The PDK used here is ASAP7 with modified .lib files: the timing, capacitance and power values were changed, while the .lef, .gds and wire RC files are unchanged. All results below are for the modified .lib, and differ from what the original PDK gives.

$ cat src/rtl/cd_spi_csr.sv
// SPI mode-0 slave bridging an oversampled SPI link to a 32 x 8-bit CSR bus.
// Optional feature macro: CD_SPI_AUTO_INC_EN (header bit6 enables address auto-increment).
module cd_spi_csr #(
    parameter int SYNC_STAGES = 2
) (
    input  logic       clk,
    input  logic       reset_n,
    input  logic       spi_ss_n,
    input  logic       spi_sclk,
    input  logic       spi_mosi,
    output logic       spi_miso,
    output logic       spi_miso_oe,
    output logic [4:0] csr_address,
    output logic       csr_read,
    input  logic [7:0] csr_readdata,
    output logic       csr_write,
    output logic [7:0] csr_writedata
);

    typedef enum logic [1:0] {IDLE, HDR, DATA} state_t;

    state_t state, state_nxt;

    logic [SYNC_STAGES-1:0] sclk_sync, ss_sync, mosi_sync;
    logic       sclk_prev, ss_prev;
    logic       sclk_s, ss_s, mosi_s;
    logic       sclk_rise, sclk_fall, ss_fall;

    logic [2:0] bit_cnt;
    logic [6:0] rx_sr;
    logic [7:0] rx_byte;
    logic [7:0] tx_sr;
    logic       is_write;
    logic       inc_en;
    logic       inc_p1;
    logic       cap_after_inc;
    logic       cap_p2;

    logic       sample_en, hdr_done, byte_done, shift_en, tx_quiet;

    assign sclk_s    = sclk_sync[SYNC_STAGES-1];
    assign ss_s      = ss_sync[SYNC_STAGES-1];
    assign mosi_s    = mosi_sync[SYNC_STAGES-1];
    assign sclk_rise = sclk_s & ~sclk_prev;
    assign sclk_fall = ~sclk_s & sclk_prev;
    assign ss_fall   = ss_prev & ~ss_s;
    assign rx_byte   = {rx_sr, mosi_s};

    assign spi_miso_oe = ~ss_s;

    // Input synchronizers; chip select idles high so its flops reset to 1
    always_ff @(posedge clk or negedge reset_n) begin
        if (!reset_n) begin
            sclk_sync <= '0;
            ss_sync   <= '1;
            mosi_sync <= '0;
            sclk_prev <= 1'b0;
            ss_prev   <= 1'b1;
        end else begin
            sclk_sync <= {sclk_sync[SYNC_STAGES-2:0], spi_sclk};
            ss_sync   <= {ss_sync[SYNC_STAGES-2:0], spi_ss_n};
            mosi_sync <= {mosi_sync[SYNC_STAGES-2:0], spi_mosi};
            sclk_prev <= sclk_s;
            ss_prev   <= ss_s;
        end
    end

    always_ff @(posedge clk or negedge reset_n) begin
        if (!reset_n) state <= IDLE;
        else          state <= state_nxt;
    end

    always_comb begin
        state_nxt = state;
        case (state)
            IDLE:    if (ss_fall) state_nxt = HDR;
            HDR:     if (ss_s) state_nxt = IDLE;
                     else if (sclk_rise && bit_cnt == 3'd7) state_nxt = DATA;
            DATA:    if (ss_s) state_nxt = IDLE;
            default: state_nxt = IDLE;
        endcase
    end

    always_comb begin
        sample_en = 1'b0;
        hdr_done  = 1'b0;
        byte_done = 1'b0;
        shift_en  = 1'b0;
        tx_quiet  = 1'b1;
        if (!ss_s) begin
            case (state)
                HDR: begin
                    sample_en = sclk_rise;
                    hdr_done  = sclk_rise && bit_cnt == 3'd7;
                end
                DATA: begin
                    sample_en = sclk_rise;
                    byte_done = sclk_rise && bit_cnt == 3'd7;
                    // bit7 is presented by the capture; shifting starts after the first rising edge
                    shift_en  = !is_write && sclk_fall && bit_cnt != 3'd0;
                    tx_quiet  = is_write;
                end
                default: ;
            endcase
        end
    end

    // Receive path and header decode
    always_ff @(posedge clk or negedge reset_n) begin
        if (!reset_n) begin
            bit_cnt  <= 3'd0;
            rx_sr    <= 7'd0;
            is_write <= 1'b0;
            inc_en   <= 1'b0;
        end else begin
            if (state == IDLE)  bit_cnt <= 3'd0;
            else if (sample_en) bit_cnt <= bit_cnt + 3'd1;
            if (sample_en) rx_sr <= rx_byte[6:0];
            if (hdr_done) begin
                is_write <= rx_byte[7];
`ifdef CD_SPI_AUTO_INC_EN
                inc_en   <= rx_byte[6];
`else
                inc_en   <= 1'b0;
`endif
            end
        end
    end

    // Strobe sequencing: strobe cycle, then increment, then (reads) capture
    always_ff @(posedge clk or negedge reset_n) begin
        if (!reset_n) begin
            csr_address   <= 5'd0;
            csr_read      <= 1'b0;
            csr_write     <= 1'b0;
            csr_writedata <= 8'd0;
            inc_p1        <= 1'b0;
            cap_after_inc <= 1'b0;
            cap_p2        <= 1'b0;
        end else begin
            csr_read      <= byte_done & ~is_write;
            csr_write     <= byte_done & is_write;
            inc_p1        <= byte_done;
            cap_after_inc <= byte_done & ~is_write;
            cap_p2        <= (inc_p1 & cap_after_inc) | (hdr_done & ~rx_byte[7]);
            if (byte_done && is_write) csr_writedata <= rx_byte;
            if (hdr_done)                csr_address <= rx_byte[4:0];
            else if (inc_p1 && inc_en)   csr_address <= csr_address + 5'd1;
        end
    end

    // Transmit path
    always_ff @(posedge clk or negedge reset_n) begin
        if (!reset_n) begin
            tx_sr    <= 8'd0;
            spi_miso <= 1'b0;
        end else if (tx_quiet) begin
            tx_sr    <= 8'd0;
            spi_miso <= 1'b0;
        end else if (cap_p2) begin
            tx_sr    <= csr_readdata;
            spi_miso <= csr_readdata[7];
        end else if (shift_en) begin
            tx_sr    <= {tx_sr[6:0], 1'b0};
            spi_miso <= tx_sr[6];
        end
    end

endmodule

$ cat config.mk
export PLATFORM = asap7
export DESIGN_NAME = cd_spi_csr
export DESIGN_NICKNAME = d
export VERILOG_FILES = /design/src/rtl/cd_spi_csr.sv
export SDC_FILE = /design/constraint.sdc
export NUM_CORES = 1
export LEC_CHECK = 0
export BUFFER_PORTS_ARGS = -buffer_cell BUFx4_ASAP7_75t_R
export CAP_MARGIN = 30
export CORE_MARGIN = 1.5
export CORE_UTILIZATION = 58
export CORNER = TC
export CTS_BUF_LIST = BUFx4_ASAP7_75t_R BUFx8_ASAP7_75t_R BUFx16f_ASAP7_75t_R
export DETAILED_ROUTE_END_ITERATION = 7
export PLACE_DENSITY = 0.8
export SLEW_MARGIN = 20
export SYNTH_ARGS = -nofsm -noshare
export SYNTH_HDL_FRONTEND = slang
export SYNTH_SLANG_ARGS = --single-unit
export TC_NLDM_LIB_FILES = /design/modified/asap7sc7p5t_AO_RVT_TT_nldm_211120.lib /design/modified/asap7sc7p5t_INVBUF_RVT_TT_nldm_220122.lib /design/modified/asap7sc7p5t_OA_RVT_TT_nldm_211120.lib /design/modified/asap7sc7p5t_SIMPLE_RVT_TT_nldm_211120.lib /design/modified/asap7sc7p5t_SEQ_RVT_TT_nldm_220123.lib
$ cat constraint.sdc
# times in ps, capacitances in fF
create_clock -name clk -period 540 [get_ports clk]
set_clock_uncertainty 10 [all_clocks]
set_input_delay 54 -clock clk [delete_from_list [all_inputs] [get_ports clk]]
set_output_delay 54 -clock clk [all_outputs]
set_load 1 [all_outputs]
$ cat asap7_excerpts/config.mk
# Some lines of asap7/config.mk
# A value set with ?= is a default, which the design's own settings replace.
export DONT_USE_CELLS          = *x1p*_ASAP7* *xp*_ASAP7*
export DONT_USE_CELLS          += SDF* ICG*
export MIN_ROUTING_LAYER       ?= M2
export MIN_CLK_ROUTING_LAYER   ?= M4
export MAX_ROUTING_LAYER       ?= M7
$ cat asap7_excerpts/tech.lef
# Some lines of asap7/lef/asap7_tech_1x_201209.lef
LAYER M1
  TYPE ROUTING ;
  DIRECTION VERTICAL ;
  PITCH 0.036 ;
  WIDTH 0.018 ;
END M1
LAYER M2
  TYPE ROUTING ;
  DIRECTION HORIZONTAL ;
  WIDTH 0.018 ;
  PITCH 0.045 0.036 ;
END M2
LAYER M3
  TYPE ROUTING ;
  DIRECTION VERTICAL ;
  PITCH 0.036 ;
  WIDTH 0.018 ;
END M3
LAYER M4
  TYPE ROUTING ;
  DIRECTION HORIZONTAL ;
  PITCH 0.048 ;
  WIDTH 0.024 ;
END M4
LAYER M5
  TYPE ROUTING ;
  DIRECTION VERTICAL ;
  PITCH 0.048 ;
  WIDTH 0.024 ;
END M5
LAYER M6
  TYPE ROUTING ;
  DIRECTION HORIZONTAL ;
  PITCH 0.064 ;
  WIDTH 0.032 ;
END M6
LAYER M7
  TYPE ROUTING ;
  DIRECTION VERTICAL ;
  PITCH 0.064 ;
  WIDTH 0.032 ;
  TYPE ROUTING ;
  DIRECTION VERTICAL ;
END M7
# Some lines of asap7/lef/asap7sc7p5t_28_R_1x_220121a.lef
SITE asap7sc7p5t
  CLASS CORE ;
  SIZE 0.054 BY 0.270 ;
END asap7sc7p5t
$ cat asap7_excerpts/setRC.tcl
# Some lines of asap7/setRC.tcl
# kohm/um and fF/um, for estimates until the routed wires are extracted.
set_layer_rc -layer M2 -resistance 4.62311E-02 -capacitance 1.84542E-01
set_layer_rc -layer M3 -resistance 3.63251E-02 -capacitance 1.53955E-01
set_layer_rc -layer M4 -resistance 2.03083E-02 -capacitance 1.89434E-01
set_layer_rc -layer M5 -resistance 1.93005E-02 -capacitance 1.71593E-01
set_layer_rc -layer M6 -resistance 1.18619E-02 -capacitance 1.76146E-01
set_layer_rc -layer M7 -resistance 1.25311E-02 -capacitance 1.47030E-01
set_wire_rc -signal -resistance 3.23151E-02 -capacitance 1.73323E-01
set_wire_rc -clock -resistance 5.13971E-02 -capacitance 1.44549E-01
$ cat asap7_excerpts/modified/cells.lib
/* Modified .lib (not the original ASAP7 values) */
/* Excerpt of the modified library that the flow read. It holds, for a selection of cell families,
   the type with the most total area after synthesis of run 1. It also covers part of the worst
   setup path after synthesis of run 1. Some of that path's arcs have their delay table, with only
   the index points near the path's slews and loads. Further tables are examples, with their first
   few index points only. Units and nominal conditions, the same in each file, are given once. Other
   cells, attributes and tables are omitted. */
/* /design/modified/asap7sc7p5t_AO_RVT_TT_nldm_211120.lib (modified) */
library (asap7sc7p5t_AO_RVT_TT_nldm_211120) {
  delay_model : table_lookup;
  capacitive_load_unit (1,ff);
  leakage_power_unit : "1pW";
  time_unit : "1ps";
  voltage_unit : "1V";
  nom_voltage : 0.7;
  lu_table_template (delay_template_7x7_x1) {
    variable_1 : input_net_transition;
    variable_2 : total_output_net_capacitance;
  }
  power_lut_template (power_template_7x7_x1) {
    variable_1 : input_transition_time;
    variable_2 : total_output_net_capacitance;
  }
  cell (AOI21x1_ASAP7_75t_R) {
    area : 0.11664;
    leakage_power () {
      value : 161.238;
    }
    pin (Y) {
      direction : output;
      function : "(!A1 * !B) + (!A2 * !B)";
      max_capacitance : 23.04;
      timing () {
        related_pin : "A1";
        timing_sense : negative_unate;
        timing_type : combinational;
        cell_rise (delay_template_7x7_x1) {
          index_1 ("5, 10");
          index_2 ("0.36, 0.72");
          values ( \
            "4.27647, 5.07623", \
            "4.92924, 5.7214" \
          );
        }
      }
      internal_power () {
        related_pin : "B";
        when : "(!A1 * !A2)";
        rise_power (power_template_7x7_x1) {
          index_1 ("5, 10, 20");
          index_2 ("0.36, 0.72, 1.44");
          values ( \
            "0.367803, 0.373526, 0.380509", \
            "0.359472, 0.36659, 0.37303", \
            "0.359092, 0.359004, 0.361238" \
          );
        }
      }
    }
    pin (A1) {
      direction : input;
      capacitance : 1.29052;
      rise_capacitance : 1.27464;
      fall_capacitance : 1.29052;
    }
    pin (A2) {
      direction : input;
      capacitance : 1.11742;
      rise_capacitance : 1.11742;
      fall_capacitance : 1.11646;
    }
    pin (B) {
      direction : input;
      capacitance : 1.31587;
      rise_capacitance : 1.31587;
      fall_capacitance : 1.31358;
    }
  }
}
/* /design/modified/asap7sc7p5t_INVBUF_RVT_TT_nldm_220122.lib (modified) */
library (asap7sc7p5t_INVBUF_RVT_TT_nldm_211120) {
  lu_table_template (delay_template_7x7_x1) {
    variable_1 : input_net_transition;
    variable_2 : total_output_net_capacitance;
  }
  cell (BUFx3_ASAP7_75t_R) {
    area : 0.08748;
    leakage_power () {
      value : 345.835;
    }
    pin (Y) {
      direction : output;
      function : "A";
      max_capacitance : 92.16;
    }
    pin (A) {
      direction : input;
      capacitance : 0.654774;
      rise_capacitance : 0.654774;
      fall_capacitance : 0.654749;
    }
  }
  cell (BUFx6f_ASAP7_75t_R) {
    area : 0.1458;
    pin (Y) {
      direction : output;
      function : "A";
      max_capacitance : 184.32;
      timing () {
        related_pin : "A";
        timing_sense : positive_unate;
        timing_type : combinational;
        cell_fall (delay_template_7x7_x1) {
          index_1 ("5, 10, 20");
          index_2 ("2.88, 5.76, 11.52");
          values ( \
            "13.7945, 15.7507, 19.0218", \
            "15.3866, 17.3445, 20.6221", \
            "18.4965, 20.4266, 23.7046" \
          );
        }
      }
    }
    pin (A) {
      direction : input;
      capacitance : 1.25098;
      rise_capacitance : 1.24976;
      fall_capacitance : 1.25098;
    }
  }
  cell (INVx1_ASAP7_75t_R) {
    area : 0.04374;
    leakage_power () {
      value : 71.6223;
    }
    pin (Y) {
      direction : output;
      function : "!A";
      max_capacitance : 46.08;
      timing () {
        related_pin : "A";
        timing_sense : negative_unate;
        timing_type : combinational;
        cell_rise (delay_template_7x7_x1) {
          index_1 ("5, 10, 20");
          index_2 ("0.72, 1.44, 2.88");
          values ( \
            "6.56179, 9.34919, 14.7967", \
            "8.26439, 11.0351, 16.4473", \
            "11.0135, 14.5052, 20.1064" \
          );
        }
      }
    }
    pin (A) {
      direction : input;
      capacitance : 0.508341;
      rise_capacitance : 0.508341;
      fall_capacitance : 0.508111;
    }
  }
}
/* /design/modified/asap7sc7p5t_OA_RVT_TT_nldm_211120.lib (modified) */
library (asap7sc7p5t_OA_RVT_TT_nldm_211120) {
  lu_table_template (delay_template_7x7_x1) {
    variable_1 : input_net_transition;
    variable_2 : total_output_net_capacitance;
  }
  power_lut_template (power_template_7x7_x1) {
    variable_1 : input_transition_time;
    variable_2 : total_output_net_capacitance;
  }
  cell (OA21x2_ASAP7_75t_R) {
    area : 0.10206;
    leakage_power () {
      value : 158.262;
    }
    pin (Y) {
      direction : output;
      function : "(A1 * B) + (A2 * B)";
      max_capacitance : 92.16;
      timing () {
        related_pin : "A1";
        timing_sense : positive_unate;
        timing_type : combinational;
        cell_rise (delay_template_7x7_x1) {
          index_1 ("5, 10");
          index_2 ("1.44, 2.88, 5.76");
          values ( \
            "16.1969, 19.0288, 23.944", \
            "17.3647, 20.1947, 25.1038" \
          );
        }
      }
      internal_power () {
        related_pin : "B";
        when : "(!A1 * A2)";
        rise_power (power_template_7x7_x1) {
          index_1 ("5, 10, 20");
          index_2 ("1.44, 2.88, 5.76");
          values ( \
            "0.142455, 0.149339, 0.156323", \
            "0.139418, 0.146094, 0.153257", \
            "0.135986, 0.139076, 0.146856" \
          );
        }
      }
    }
    pin (A1) {
      direction : input;
      capacitance : 0.454841;
      rise_capacitance : 0.448659;
      fall_capacitance : 0.454841;
    }
    pin (A2) {
      direction : input;
      capacitance : 0.479611;
      rise_capacitance : 0.478818;
      fall_capacitance : 0.479611;
    }
    pin (B) {
      direction : input;
      capacitance : 0.469576;
      rise_capacitance : 0.469576;
      fall_capacitance : 0.463391;
    }
  }
}
/* /design/modified/asap7sc7p5t_SIMPLE_RVT_TT_nldm_211120.lib (modified) */
library (asap7sc7p5t_SIMPLE_RVT_TT_nldm_211120) {
  lu_table_template (delay_template_7x7_x1) {
    variable_1 : input_net_transition;
    variable_2 : total_output_net_capacitance;
  }
  cell (AND2x2_ASAP7_75t_R) {
    area : 0.08748;
    leakage_power () {
      value : 161.769;
    }
    pin (Y) {
      direction : output;
      function : "(A * B)";
      max_capacitance : 92.16;
      timing () {
        related_pin : "A";
        timing_sense : positive_unate;
        timing_type : combinational;
        cell_rise (delay_template_7x7_x1) {
          index_1 ("5, 10, 20");
          index_2 ("1.44, 2.88, 5.76");
          values ( \
            "16.0897, 19.0566, 24.2114", \
            "17.0927, 20.0506, 25.2252", \
            "19.0042, 21.9571, 27.1185" \
          );
        }
      }
    }
    pin (A) {
      direction : input;
      capacitance : 0.425327;
      rise_capacitance : 0.425327;
      fall_capacitance : 0.413691;
    }
    pin (B) {
      direction : input;
      capacitance : 0.463163;
      rise_capacitance : 0.462902;
      fall_capacitance : 0.463163;
    }
  }
  cell (NAND2x1_ASAP7_75t_R) {
    area : 0.08748;
    leakage_power () {
      value : 109.483;
    }
    pin (Y) {
      direction : output;
      function : "(!A) + (!B)";
      max_capacitance : 46.08;
      timing () {
        related_pin : "A";
        timing_sense : negative_unate;
        timing_type : combinational;
        cell_rise (delay_template_7x7_x1) {
          index_1 ("5, 10, 20");
          index_2 ("0.72, 1.44");
          values ( \
            "8.50922, 10.9399", \
            "9.91585, 12.4263", \
            "12.9156, 15.3787" \
          );
        }
      }
    }
    pin (A) {
      direction : input;
      capacitance : 0.871361;
      rise_capacitance : 0.871361;
      fall_capacitance : 0.839494;
    }
    pin (B) {
      direction : input;
      capacitance : 0.871491;
      rise_capacitance : 0.870182;
      fall_capacitance : 0.871491;
    }
  }
  cell (NOR2x2_ASAP7_75t_R) {
    area : 0.1458;
    pin (Y) {
      direction : output;
      function : "(!A * !B)";
      max_capacitance : 92.16;
      timing () {
        related_pin : "B";
        timing_sense : negative_unate;
        timing_type : combinational;
        cell_rise (delay_template_7x7_x1) {
          index_1 ("5, 10, 20");
          index_2 ("5.76, 11.52");
          values ( \
            "17.0118, 28.2723", \
            "18.6496, 29.9308", \
            "21.7877, 33.1574" \
          );
        }
      }
    }
    pin (A) {
      direction : input;
      capacitance : 1.77633;
      rise_capacitance : 1.71363;
      fall_capacitance : 1.77633;
    }
    pin (B) {
      direction : input;
      capacitance : 1.88676;
      rise_capacitance : 1.88676;
      fall_capacitance : 1.88004;
    }
  }
  cell (NOR3x1_ASAP7_75t_R) {
    area : 0.16038;
    leakage_power () {
      value : 79.6331;
    }
    pin (Y) {
      direction : output;
      function : "(!A * !B * !C)";
      max_capacitance : 46.08;
    }
    pin (A) {
      direction : input;
      capacitance : 1.21057;
      rise_capacitance : 1.21057;
      fall_capacitance : 1.20774;
    }
    pin (B) {
      direction : input;
      capacitance : 1.17595;
      rise_capacitance : 1.12881;
      fall_capacitance : 1.17595;
    }
    pin (C) {
      direction : input;
      capacitance : 1.13638;
      rise_capacitance : 1.08427;
      fall_capacitance : 1.13638;
    }
  }
  cell (OR2x2_ASAP7_75t_R) {
    area : 0.08748;
    pin (Y) {
      direction : output;
      function : "(A) + (B)";
      max_capacitance : 92.16;
      timing () {
        related_pin : "A";
        timing_sense : positive_unate;
        timing_type : combinational;
        cell_fall (delay_template_7x7_x1) {
          index_1 ("10, 20, 40");
          index_2 ("1.44, 2.88, 5.76");
          values ( \
            "21.9532, 25.0001, 30.0643", \
            "24.2698, 27.3186, 32.3794", \
            "28.406, 31.4805, 36.5971" \
          );
        }
      }
    }
    pin (A) {
      direction : input;
      capacitance : 0.461112;
      rise_capacitance : 0.450867;
      fall_capacitance : 0.461112;
    }
    pin (B) {
      direction : input;
      capacitance : 0.473895;
      rise_capacitance : 0.473895;
      fall_capacitance : 0.472799;
    }
  }
  cell (OR2x6_ASAP7_75t_R) {
    area : 0.17496;
    pin (Y) {
      direction : output;
      function : "(A) + (B)";
      max_capacitance : 184.32;
      timing () {
        related_pin : "B";
        timing_sense : positive_unate;
        timing_type : combinational;
        cell_rise (delay_template_7x7_x1) {
          index_1 ("20, 40, 80");
          index_2 ("2.88, 5.76");
          values ( \
            "22.4621, 24.8427", \
            "28.1398, 30.6188", \
            "36.2511, 38.7936" \
          );
        }
      }
    }
    pin (A) {
      direction : input;
      capacitance : 0.925252;
      rise_capacitance : 0.925252;
      fall_capacitance : 0.924687;
    }
    pin (B) {
      direction : input;
      capacitance : 0.912657;
      rise_capacitance : 0.892519;
      fall_capacitance : 0.912657;
    }
  }
  cell (OR4x1_ASAP7_75t_R) {
    area : 0.10206;
    leakage_power () {
      value : 101.263;
    }
    pin (Y) {
      direction : output;
      function : "(A) + (B) + (C) + (D)";
      max_capacitance : 46.08;
    }
    pin (A) {
      direction : input;
      capacitance : 0.542519;
      rise_capacitance : 0.542519;
      fall_capacitance : 0.539173;
    }
    pin (B) {
      direction : input;
      capacitance : 0.502188;
      rise_capacitance : 0.492377;
      fall_capacitance : 0.502188;
    }
    pin (C) {
      direction : input;
      capacitance : 0.498477;
      rise_capacitance : 0.488696;
      fall_capacitance : 0.498477;
    }
    pin (D) {
      direction : input;
      capacitance : 0.516181;
      rise_capacitance : 0.504861;
      fall_capacitance : 0.516181;
    }
  }
  cell (OR5x1_ASAP7_75t_R) {
    area : 0.11664;
    pin (Y) {
      direction : output;
      function : "(A) + (B) + (C) + (D) + (E)";
      max_capacitance : 46.08;
      timing () {
        related_pin : "E";
        timing_sense : positive_unate;
        timing_type : combinational;
        cell_fall (delay_template_7x7_x1) {
          index_1 ("5, 10, 20");
          index_2 ("0.72, 1.44");
          values ( \
            "40.4311, 44.4874", \
            "41.4118, 45.4354", \
            "43.0892, 47.1174" \
          );
        }
      }
    }
    pin (A) {
      direction : input;
      capacitance : 0.470162;
      rise_capacitance : 0.470162;
      fall_capacitance : 0.46892;
    }
    pin (B) {
      direction : input;
      capacitance : 0.427397;
      rise_capacitance : 0.416922;
      fall_capacitance : 0.427397;
    }
    pin (C) {
      direction : input;
      capacitance : 0.425885;
      rise_capacitance : 0.41511;
      fall_capacitance : 0.425885;
    }
    pin (D) {
      direction : input;
      capacitance : 0.426459;
      rise_capacitance : 0.415907;
      fall_capacitance : 0.426459;
    }
    pin (E) {
      direction : input;
      capacitance : 0.460409;
      rise_capacitance : 0.449093;
      fall_capacitance : 0.460409;
    }
  }
  cell (TIEHIx1_ASAP7_75t_R) {
    area : 0.04374;
    leakage_power () {
      value : 1.13111;
    }
    pin (H) {
      direction : output;
      function : "1";
    }
  }
  cell (XNOR2x1_ASAP7_75t_R) {
    area : 0.17496;
    leakage_power () {
      value : 278.818;
    }
    pin (Y) {
      direction : output;
      function : "(A * B) + (!A * !B)";
      max_capacitance : 46.08;
      timing () {
        related_pin : "A";
        timing_sense : positive_unate;
        timing_type : combinational;
        when : "B";
        cell_rise (delay_template_7x7_x1) {
          index_1 ("5, 10, 20");
          index_2 ("0.72, 1.44");
          values ( \
            "12.7704, 14.21", \
            "13.7215, 15.0978", \
            "15.7955, 17.1649" \
          );
        }
      }
    }
    pin (A) {
      direction : input;
      capacitance : 1.51956;
      rise_capacitance : 1.48636;
      fall_capacitance : 1.51956;
    }
    pin (B) {
      direction : input;
      capacitance : 1.51635;
      rise_capacitance : 1.50544;
      fall_capacitance : 1.51635;
    }
  }
}
/* /design/modified/asap7sc7p5t_SEQ_RVT_TT_nldm_220123.lib (modified) */
library (asap7sc7p5t_SEQ_RVT_TT_nldm_220123) {
  lu_table_template (delay_template_7x7) {
    variable_1 : input_net_transition;
    variable_2 : total_output_net_capacitance;
  }
  power_lut_template (passive_power_template_7x1) {
    variable_1 : input_transition_time;
  }
  cell (DFFASRHQNx1_ASAP7_75t_R) {
    area : 0.37908;
    leakage_power () {
      value : 248.157;
    }
    pin (QN) {
      direction : output;
      function : "IQN";
      max_capacitance : 46.08;
      timing () {
        related_pin : "CLK";
        timing_sense : non_unate;
        timing_type : rising_edge;
        cell_fall (delay_template_7x7) {
          index_1 ("5, 10");
          index_2 ("2.88, 5.76");
          values ( \
            "48.3956, 58.0646", \
            "49.6407, 59.3096" \
          );
        }
      }
    }
    pin (CLK) {
      direction : input;
      capacitance : 0.449012;
      rise_capacitance : 0.449012;
      fall_capacitance : 0.447263;
      internal_power () {
        when : "(!D * !RESETN * !SETN * !QN)";
        rise_power (passive_power_template_7x1) {
          index_1 ("5, 10, 20");
          values ( \
            "0.221622, 0.21921, 0.215159" \
          );
        }
      }
    }
    pin (D) {
      direction : input;
      capacitance : 0.544829;
      rise_capacitance : 0.544829;
      fall_capacitance : 0.541992;
    }
    pin (RESETN) {
      direction : input;
      capacitance : 0.717596;
      rise_capacitance : 0.717596;
      fall_capacitance : 0.715204;
    }
    pin (SETN) {
      direction : input;
      capacitance : 1.04707;
      rise_capacitance : 1.04492;
      fall_capacitance : 1.04707;
    }
    ff (IQN,IQNN) {
      clear : "!SETN";
      clocked_on : "CLK";
      next_state : "!D";
      preset : "!RESETN";
    }
  }
}
# results with the modified .lib
# Word-level counts from Yosys, hierarchy flattened
# Index checks and enable logic that the tools add are counted.
# totals
regBits	46
inputBits	13
out_inout_bits	17
word_cells	72
# op_classes
add_sub_neg	1
eq_ne	6
muxes	24
bitwise	13
reduce_logical	11
# ops
op	count
$mux W7	3
$mux W1	13
$mux W2	4
$and A1 B1 Y1	7
$mux W3	2
$pmux W2 S3	1
$reduce_bool A3 Y1	2
$mux W5	1
$not A1 Y1	5
$logic_and A1 B1 Y1	4
$ne A2 B2 Y1 const B	2
$add A3 B1 Y3 const B	1
$eq A3 B3 Y1 const B	1
$ne A3 B3 Y1 const B	1
$reduce_and A3 Y1	1
$eq A2 B1 Y1 const B	1
$eq A2 B2 Y1 const B	1
$logic_not A2 Y1	1
$reduce_bool A2 Y1	1
$reduce_or A2 Y1	1
$logic_not A1 Y1	1
$or A1 B1 Y1	1

# Depth between registers and ports, before layout
# Gate-level depths: netlist of run 1.
# logic_depth
ltp_word	9
ltp_mapped	6
ltp_nobuf	4

# Least setup slack after synthesis of run 1
# No wires, ideal clock.
# synth_path
path_type	flip-flop to flip-flop
from	reg bit_cnt[0]
to	reg state[1]
setup_ps	13.3
arrival_time_ps	188.5
t_required_ps	516.7
slack_ps	328.1
stages_incl_launch_ff	6
path_buffers	1
synth_period_minus_slack_ps	211.9
cell_sequence	DFFASRHQNx1 -> OR2x2 -> OR5x1 -> BUFx6f -> NOR2x2 -> OR2x6
# synth_via
elab_chain_cells	4
# synth_rtl
element	line_no	source
start: declaration	29	logic [2:0] bit_cnt;
start signal: assignment	117	else if (sample_en) bit_cnt <= bit_cnt + 3'd1;
$eq A3 B3 Y1	78	else if (sclk_rise && bit_cnt == 3'd7) state_nxt = DATA;
$logic_and A1 B1 Y1	78	
$ne A3 B3 Y1 (no source line)	n/a	
$reduce_and A3 Y1 (no source line)	n/a	
end signal: assignment	70	else state <= state_nxt;
end: declaration	22	state_t state, state_nxt;
# Every way passes these cells.
# A chain may end at the register's enable or synchronous reset.

# Worst setup path in the final report of run 1
# Same ends and word-level chain as after synthesis.

# The excerpt's cells in the synthesized netlist of run 1
# synth_cell_usage
cell_type	count	area_um2
DFFASRHQNx1	46	17.438
AOI21x1	22	2.566
OA21x2	22	2.245
AND2x2	19	1.662
INVx1	32	1.400
OR4x1	8	0.816
BUFx3	5	0.437
NAND2x1	5	0.437
NOR3x1	2	0.321
NOR2x2	2	0.292
OR2x6	1	0.175
XNOR2x1	1	0.175
BUFx6f	1	0.146
OR5x1	1	0.117
OR2x2	1	0.087
TIEHIx1	1	0.044
other types (14)	25	2.785
total	194	31.143

# Cell delays on the worst setup path before layout of run 1
# No wires, ideal clock.
# synth_path_start
path_type	flip-flop to flip-flop
launch_clk_at_ps	0.0
# synth_path_arcs
cell_type	pins	edge_in_out	in_slew_ps	load_fF	cell_delay_ps
DFFASRHQNx1	CLK -> QN	rise -> fall	0.0	3.73	50.0
OR2x2	A -> Y	fall -> fall	31.4	0.98	25.6
OR5x1	E -> Y	fall -> fall	8.9	1.25	44.2
BUFx6f	A -> Y	fall -> fall	18.0	5.23	19.5
NOR2x2	B -> Y	fall -> rise	9.4	8.06	22.9
OR2x6	B -> Y	rise -> rise	40.9	0.54	26.3
# synth_path_end
arrival_time_ps	188.5
t_required_ps	516.7
slack_ps	328.1

# results with the modified .lib
==> impl_metrics.toml, run 1 <==
[placed_design]
numPortBuffers = 29
gp_congestion = 0.530
hpwl_um = 368

[global_routing]
grt_pass1_wl_um = 819
grt_use_m2_pct = 13.5
grtUsagem3_pct = 11.6
grt_overflow = 0
grt_pass1_vias = 1777
grt_max_degree = 47
top_usage_layer = "M2"
grt_usage_pct = 5.83
gr-usage-m4_pct = 1.67

[worst_setup_path]
crit_fanout = 8
cp-end-kind = "flip-flop"
slowest_delay_ps = 63
critPathKind = "reg2reg"
path_cells = "OR2x2, OR5x1, NOR2x2, OR2x6"
worst-path-buf-inv = 0
cp.arrival_ps = 258
cpMaxStageDelayCell = "OR5x1"
required_ps = 566
start_kind = "flip-flop"
critPathTopFamily = "simple AND/OR/NAND/NOR gates"

[route]
wl_m3_um = 233
wl_per_cell_um = 1.52
vias_per_cell = 6.02
drt-initial-drc-count = 31
drc_errors = 0
wl_m4_um = 37
dr_total_vias = 1920
wl_m2_um = 200
dr.pass1.iters = 3
drt_wl_total_um = 486
ant_nets = 0

[timing]
rsz0062_at_grt = "no"
hold_viol_final = 0
tightest_slew_ps = 93.1
slew_violations = 0
min_period_ps = 232
max_clock_freq_mhz = 4310
setup_viol = 0
fin_tns_setup_ps = 0
post-route-period-util_pct = 43.0
maxSlewHeadroom_pct = 70.9

[clock_network]
cts_hold_buf = 0
cts_buffers = 5
cts_max_path_buffers = 2
cts_max_level = 2
cts_root_buf = "BUFx4"
post-cts-setup-buffer-count = 0
cts_resized = 0
cts_tree = "built"
clock_latency_ps = 48
clk_pin_slew_ps = 21
clkSinkCount = 46

[cells_and_area]
drive_gt1_share_pct = 34.5
fin_util_pct = 73.4
area_growth_syn_to_layout_pct = 20.7
fill_cells = 283
n_antenna_cell = 0
final_net_count = 279

[floorplan]
die_x_um = 10.3
core_area_um2 = 51.2
ios = 30
fp.dieArea_um2 = 107
die_y_um = 10.3
start_util_pct = 60.9
rows = 26

[outcome]
status = "finished, final reports clean"

[yosys]
syn_area_um2 = 31.1
yosysUniqueCellTypes = 30
ys_seq_area_share_pct = 56.0
syn_avg_cell_area_um2 = 0.161
post_synth_inst_count = 194
synth_seq_cells = 46
ys.warnings.count = 1

[power_and_ir_drop]
vdd.ir_drop.worst_v = 0.00150
power_density_nw_per_um2 = 3900
leakagePower_uw = 0.0326

[hold_path]
hp-class = "in2reg"

[run]
drv_cap = 0
cell families after synthesis:
logic type	Yosys count	synth area share, %
buffers and inverters	42	7.26
other	1	0.140
xor gates and xnor gates	3	1.59
DFF	46	56.0
and+or+nand+nor	47	15.0
AOI/OAI and AO/OA	55	20.0
cell usage after synthesis:
cell type    number  area (um^2)
XNOR2x1           1        0.175
AO22x1            1        0.131
BUFx3             5        0.437
DFFASRHQNx1      46         17.4
AND4x1            2        0.204
AOI21x1          22         2.57
OR4x2             1        0.117
AND3x1            4        0.350
OA31x2            1        0.219
OA211x2           6        0.700
OAI21x1           1        0.117
NOR2x2            2        0.292
INVx2             1       0.0583
NOR3x1            2        0.321
NOR2x1            1       0.0875
OR2x2             1       0.0875
NAND2x1           5        0.437
AOI211x1          1        0.175
BUFx2             3        0.219
OR2x6             1        0.175
BUFx6f            1        0.146
OA21x2           22         2.25
OR4x1             8        0.816
AO21x1            1       0.0875
XOR2x2            1        0.160
INVx1            32         1.40
XNOR2x2           1        0.160
OR5x1             1        0.117
AND2x2           19         1.66
TIEHIx1           1       0.0437
through the flow:
step	hold WS, ps	std cells	instance area, um^2	power (uW)	setup WS [ps]
3_5_place_dp	24.3	311	36.8	87.3	311
4_1_cts	3.27	319	37.6	147	308
5_1_grt	1.12	319	37.6	151	300
3_3_place_gp	23.8	311	36.8	87.0	313
2_1_floorplan	23.8	239	33.1	80.8	328
6_report	3.03	319	37.6	147	308
cell usage in the layout, fill, tap and decap left out, types with 2 or more instances in the layout:
| cell | synthesis | routed |
|---|---|---|
| AND4x1 | 2 | 2 |
| AOI21x1 | 22 | 22 |
| NOR2x2 | 2 | 2 |
| AND3x1 | 4 | 4 |
| BUFx4 | 0 | 34 |
| DFFASRHQNx1 | 46 | 46 |
| NAND2x1 | 5 | 5 |
| TIEHIx1 | 1 | 46 |
| OA211x2 | 6 | 6 |
| OR4x1 | 8 | 8 |
| AND2x2 | 19 | 19 |
| OA21x2 | 22 | 22 |
| INVx1 | 32 | 33 |
| NOR3x1 | 2 | 2 |
report_power, final:
group / leakage, uW / total, uW / internal [uW] / switching (uW)
registers: 0.00612 / 71.1 / 60.6 / 10.5
clock network: 0.00156 / 61.1 / 31.4 / 29.7
logic: 0.0249 / 14.6 / 7.05 / 7.51
sequential cells by signal (all words and copies together), names as in the netlist, 2 cells and up:
| name | flops |
|---|---|
| csr_writedata | 8 |
| state | 2 |
| rx_sr | 7 |
| mosi_sync | 2 |
| tx_sr | 7 |
| sclk_sync | 2 |
| csr_address | 5 |
| bit_cnt | 3 |
| ss_sync | 2 |
area by class of cell:
cell class | instances | area, um^2 | area share, %
Multi-Input combinational cell | 105 | 11.4 | 30.3
Clock buffer | 6 | 0.685 | 1.82
Tap cell | 52 | 1.52 | 4.03
Inverter | 33 | 1.46 | 3.88
Sequential cell | 46 | 17.4 | 46.4
Tie cell | 46 | 2.01 | 5.35
Timing Repair Buffer | 29 | 2.96 | 7.87
Clock inverter | 2 | 0.117 | 0.310
path summary, 6_finish.rpt:
check | slack [ps] | from | to | cells after the start
hold reg to reg | 24 | mosi_sync[0] | mosi_sync[1] | 1
setup / recovery | 308 | bit_cnt[0] | state[1] | 4
setup reg to reg | 308 | bit_cnt[0] | state[1] | 4
min in group asynchronous | 16 | reset_n | mosi_sync[0] | 1
max in group asynchronous | 461 | reset_n | ss_prev | 1
hold / removal | 3 | spi_mosi | mosi_sync[0] | 1
per-layer routing:
layer / part of all wire (%) / up-vias
M1: - / 730
M2: 41 / 1054
M3: 48 / 117
M4: 7.6 / 19
M5: 2.9 / 0
M6: 0 / 0
M7: 0 / -
(Power assumes the default switching activity.)
==> run 2, diff against run 1 <==
clock period = 240 ps   (was 540 ps; I/O delays follow)
# results with the modified .lib
==> run 2 against run 1 <==
Combinational power increased to 2.7 times the previous value. Flip-flop and latch count unchanged. Worst setup slack got worse by 280 ps. Largest cell class unchanged. Largest power group is now clock. First-iteration DRC count increased by 58%. Final cell count increased by 5.0%. Sequential power increased by 130%. Die area unchanged. Critical path type unchanged.
==> impl_metrics.toml, run 2 (synthesis gave the netlist of run 1 again) <==
[power_and_ir_drop]
leakagePower_uw = 0.0362
switching_share_pct = 29.4
comb_power_share_pct = 10.5
p_int_uw = 261
p_seq_share_pct = 43.1
p_switching_uw = 109
power_density_nw_per_um2 = 9470
clock_power_share_pct = 46.3
vdd.ir_drop.worst_v = 0.00394

[timing]
maxSlewHeadroom_pct = 68.2
rsz0062_at_grt = "no"
setup_viol = 0
hold_viol_final = 0
post-route-period-util_pct = 87.3
fin_tns_setup_ps = 0
max_clock_freq_mhz = 4770
slew_violations = 0
fin_ws_ps = 30.4
tightest_slew_ps = 102
min_period_ps = 210

[cells_and_area]
largest_reg_flops = 8
area_growth_syn_to_layout_pct = 25.5
n_antenna_cell = 0
largest-register = "csr_writedata"
final_area_um2 = 39.1
multi_input_area_um2 = 11.4
top_regs = "csr_writedata x8, rx_sr x7, tx_sr x7"
regArea_um2 = 17.4
final_cell_mix = "DFFASRHQNx1, TIEHIx1, BUFx4"
fill_cells = 271
drive_gt1_share_pct = 38.5
final_net_count = 295

[route]
drt_wl_total_um = 535
drc_errors = 0
drt-initial-drc-count = 49
vias_per_cell = 6.08
wl_per_cell_um = 1.60
dr_total_vias = 2036
ant_nets = 0
wl_m2_um = 195
wl_m3_um = 271
dr.pass1.iters = 2
wl_m4_um = 48

[worst_setup_path]
cp.arrival_ps = 235
cp-end-kind = "flip-flop"
ff2ff_path_depth = 5
r2r_setup_slack_ps = 30
reg2reg_from = "bit_cnt[0]"
required_ps = 266
crit_fanout = 7
critPathKind = "reg2reg"
start_kind = "flip-flop"
r2r-end = "csr_address[4]"

[clock_network]
cts_root_buf = "BUFx4"
cts_max_path_buffers = 2
clk_pin_slew_ps = 22
cts_buffers = 5
cts_tree = "built"
cts_max_level = 2
clock_latency_ps = 49
cts_resized = 0
clkSinkCount = 46

[outcome]
status = "finished, final reports clean"

[hold_path]
min_to = "tx_sr[3]"
hold_depth = 3
hp-class = "in2reg"
min_from = "csr_readdata[3]"

[floorplan]
start_util_pct = 60.9
fp.dieArea_um2 = 107
die_y_um = 10.3
rows = 26
ios = 30
die_x_um = 10.3
core_area_um2 = 51.2

[global_routing]
grt_usage_pct = 6.41
grt_pass1_wl_um = 884
grt_max_degree = 47
grt_pass1_vias = 1843
grt_overflow = 0

[placed_design]
hpwl_um = 384
gp_congestion = 0.534
place_area_um2 = 37.4
numPortBuffers = 29
pre_cts_ws_ps = 36.1

[run]
drv_cap = 0
## run 2: changes by cell type in the layout (fill, tap and decap cells not counted)
cell and change:
BUFx2 +9, BUFx3 +7, BUFx8 +2, INVx1 -1, INVx3 -1
## run 2: area by class of cell
cell class                      instances  area share (%)
Tap cell                               52            3.88
Multi-Input combinational cell        105            29.2
Timing Repair Buffer                   45            10.8
Inverter                               33            3.73
Clock buffer                            8            2.65
Sequential cell                        46            44.6
Tie cell                               46            5.15
## run 2: worst max path at each step
stage | endpoint | slack [ps] | start
after detailed placement | csr_address[1] | 36 | bit_cnt[0]
after global routing | csr_address[4] | 25 | bit_cnt[0]
after floorplan | state[1] | 28 | bit_cnt[0]
after CTS | csr_address[4] | 31 | bit_cnt[0]
final | csr_address[4] | 30 | bit_cnt[0]
after global placement | csr_address[4] | 38 | bit_cnt[0]
## run 2: timing repair
action | in CTS | in global routing
hold buffers | 7 | 2
hold endpoints to repair | 49 | 3
setup buffers | 0 | 0
## run 2: power by group through the flow
stage          combinational (uW)  clock [uW]  sequential, uW
2_1_floorplan                23.0           0             159
3_3_place_gp                 35.1           0             163
6_report                     39.0         171             160
4_1_cts                      38.0         173             160
3_5_place_dp                 35.6           0             163
5_1_grt                      41.2         180             161
## run 2: critical path, stage by stage, from the launching register on
cell	delay [ps]
DFFASRHQNx1	56
OR2x2	27
OR5x1	51
BUFx3	25
OA21x2	21
AOI21x1	6
## run 2: per-layer routing
metal	track usage (%)	part of all wire, %	vias up
M5	2.04	3.6	0
M3	12.9	51	147
M1	-	-	761
M6	0	0	0
M7	0	0	-
M2	14.1	36	1106
M4	2.08	9.0	22
## run 2: through the flow
stage	util (%)	power (uW)	hold slack (ps)	std cells
2_1_floorplan	-	182	-5.20	239
3_3_place_gp	73.1	198	23.9	318
3_5_place_dp	73.1	199	24.5	318
4_1_cts	76.1	371	0.862	333
5_1_grt	76.4	382	0.521	335
6_report	76.4	370	2.28	335
==> run 3, diff against run 2 <==
CTS_BUF_LIST = BUFx2_ASAP7_75t_R BUFx4_ASAP7_75t_R BUFx8_ASAP7_75t_R   (was BUFx4_ASAP7_75t_R BUFx8_ASAP7_75t_R BUFx16f_ASAP7_75t_R)
MAX_ROUTING_LAYER = M5   (was unset)
# results with the modified .lib
==> run 3 against run 2 <==
Total power shrank 19%. Clock-buffer cell count shrank 3. Wire length shrank 4.1%. Final cell count grew 2.1%. Non-clock buffer count grew 8. Critical path type unchanged. Sequential share of layout area is essentially flat. Combinational power grew 8.2%. Die area is the same. Sequential power is essentially flat. Largest cell class unchanged. Register-to-register slack lost 5 ps.
==> impl_metrics.toml, run 3 (synthesis gave the netlist of run 1 again) <==
[outcome]
status = "finished, final reports clean"

[timing]
setup_viol = 0
maxSlewHeadroom_pct = 68.8
hold_viol_final = 0
tightest_slew_ps = 99.9
fin_tns_setup_ps = 0
rsz0062_at_grt = "no"
fin_ws_ps = 25.2
max_clock_freq_mhz = 4660
min_period_ps = 215
post-route-period-util_pct = 89.5
slew_violations = 0
holdWs_ps = 3.22

[worst_setup_path]
critPathTopFamily = "simple AND/OR/NAND/NOR gates"
cp-end-kind = "flip-flop"
start_kind = "flip-flop"
worst-path-buf-inv = 1
reg2reg_from = "bit_cnt[0]"
required_ps = 274
critPathKind = "reg2reg"
path_cells = "OR2x2, OR5x1, NOR2x2, BUFx3, AOI21x1"
cpMaxStageDelayCell = "OR5x1"
crit_fanout = 8
slowest_delay_ps = 63
cp.arrival_ps = 249
ff2ff_path_depth = 5
r2r-end = "is_write"
r2r_setup_slack_ps = 25

[power_and_ir_drop]
p_seq_share_pct = 52.8
clock_power_share_pct = 33.0
comb_power_share_pct = 14.1
switching_share_pct = 36.6
p_int_uw = 190
p_switching_uw = 109
power_density_nw_per_um2 = 7640
leakagePower_uw = 0.0355
vdd.ir_drop.worst_v = 0.00238

[route]
ant_nets = 0
wl_per_cell_um = 1.50
drt-initial-drc-count = 50
dr_total_vias = 2023
drc_errors = 0
drt_wl_total_um = 513
dr.pass1.iters = 3
vias_per_cell = 5.92

[cells_and_area]
final_net_count = 303
fin_util_pct = 76.5
area_growth_syn_to_layout_pct = 25.7
largest_reg_flops = 8
top_regs = "csr_writedata x8, rx_sr x7, tx_sr x7"
n_antenna_cell = 0
final_cell_mix = "DFFASRHQNx1, TIEHIx1, INVx1"
drive_gt1_share_pct = 40.0
multi_input_area_um2 = 11.4
fill_cells = 282
fin_cells = 342
regArea_um2 = 17.4
largest-register = "csr_writedata"

[clock_network]
cts_hold_buf = 9
clk_pin_slew_ps = 33
cts_max_level = 2
post-cts-setup-buffer-count = 0
cts_resized = 0
cts_max_path_buffers = 2
cts_buffers = 5
cts_tree = "built"
clock_latency_ps = 47
cts_root_buf = "BUFx2"
clkSinkCount = 46

[placed_design]
gp_congestion = 0.542
numPortBuffers = 29
pre_cts_ws_ps = 29.8
hpwl_um = 372
dp_cells = 317

[hold_path]
min_to = "tx_sr[2]"
min_from = "csr_readdata[2]"
hp-class = "in2reg"
hold_depth = 3

[floorplan]
core_area_um2 = 51.2
rows = 26
die_x_um = 10.3
die_y_um = 10.3
fp.dieArea_um2 = 107
start_util_pct = 60.9
ios = 30

[run]
drv_cap = 0

[global_routing]
grt_overflow = 0
grt_pass1_vias = 1842
grt_max_degree = 40
grt_pass1_wl_um = 851
grt_usage_pct = 7.91
## run 3: cell count changes in the layout (fill, tap and decap cells not counted), sizes merged
cell | before | now
INV | 33 | 35
BUF | 53 | 58
## run 3: power groups by stage
stage / registers (uW) / clock network [uW] / logic [uW]
CTS: 158 / 99.4 / 38.9
global route: 159 / 106 / 44.8
floorplan: 159 / 0 / 23.0
detailed placement: 163 / 0 / 35.7
finish: 158 / 98.8 / 42.2
global placement: 162 / 0 / 35.4
## run 3: how the worst max path moves through the flow
stage          cells past startpoint  slack, ps        endpoint  startpoint
3_5_place_dp                       5         30  csr_address[4]  bit_cnt[0]
5_1_grt                            5         21  csr_address[2]  bit_cnt[0]
2_1_floorplan                      5         28        state[1]  bit_cnt[0]
4_1_cts                            5         26  csr_address[2]  bit_cnt[0]
3_3_place_gp                       5         33  csr_address[4]  bit_cnt[0]
6_report                           5         25        is_write  bit_cnt[0]
## run 3: area by class of cell
type,instances,share of cell area [%]
well taps,52,3.87
clock inverters,2,0.373
tie cells,46,5.14
inverters,33,3.73
clock buffers,5,0.931
multi-input cells,105,29.1
repair buffers,53,12.3
flip-flops and latches,46,44.6
## run 3: stage by stage
stage               cell area (um^2)  total power, uW
global placement                37.3              197
CTS                             38.5              296
floorplan                       33.1              182
finish                          39.1              299
global route                    39.1              310
detailed placement              37.3              198
## run 3: worst register-to-register path, stage by stage (launching register included)
cell         delay [ps]
DFFASRHQNx1          58
OR2x2                27
OR5x1                63
NOR2x2               20
BUFx3                26
AOI21x1               7
## run 3: routing by layer
| metal | vias to the layer above | wire (um) | global-route usage [%] |
|---|---|---|---|
| M1 | 776 | - | - |
| M2 | 1124 | 200 | 14.1 |
| M3 | 102 | 250 | 10.9 |
| M4 | 21 | 38 | 2.27 |
| M5 | 0 | 25 | 2.69 |
| M6 | 0 | 0 | - |
| M7 | - | 0 | - |
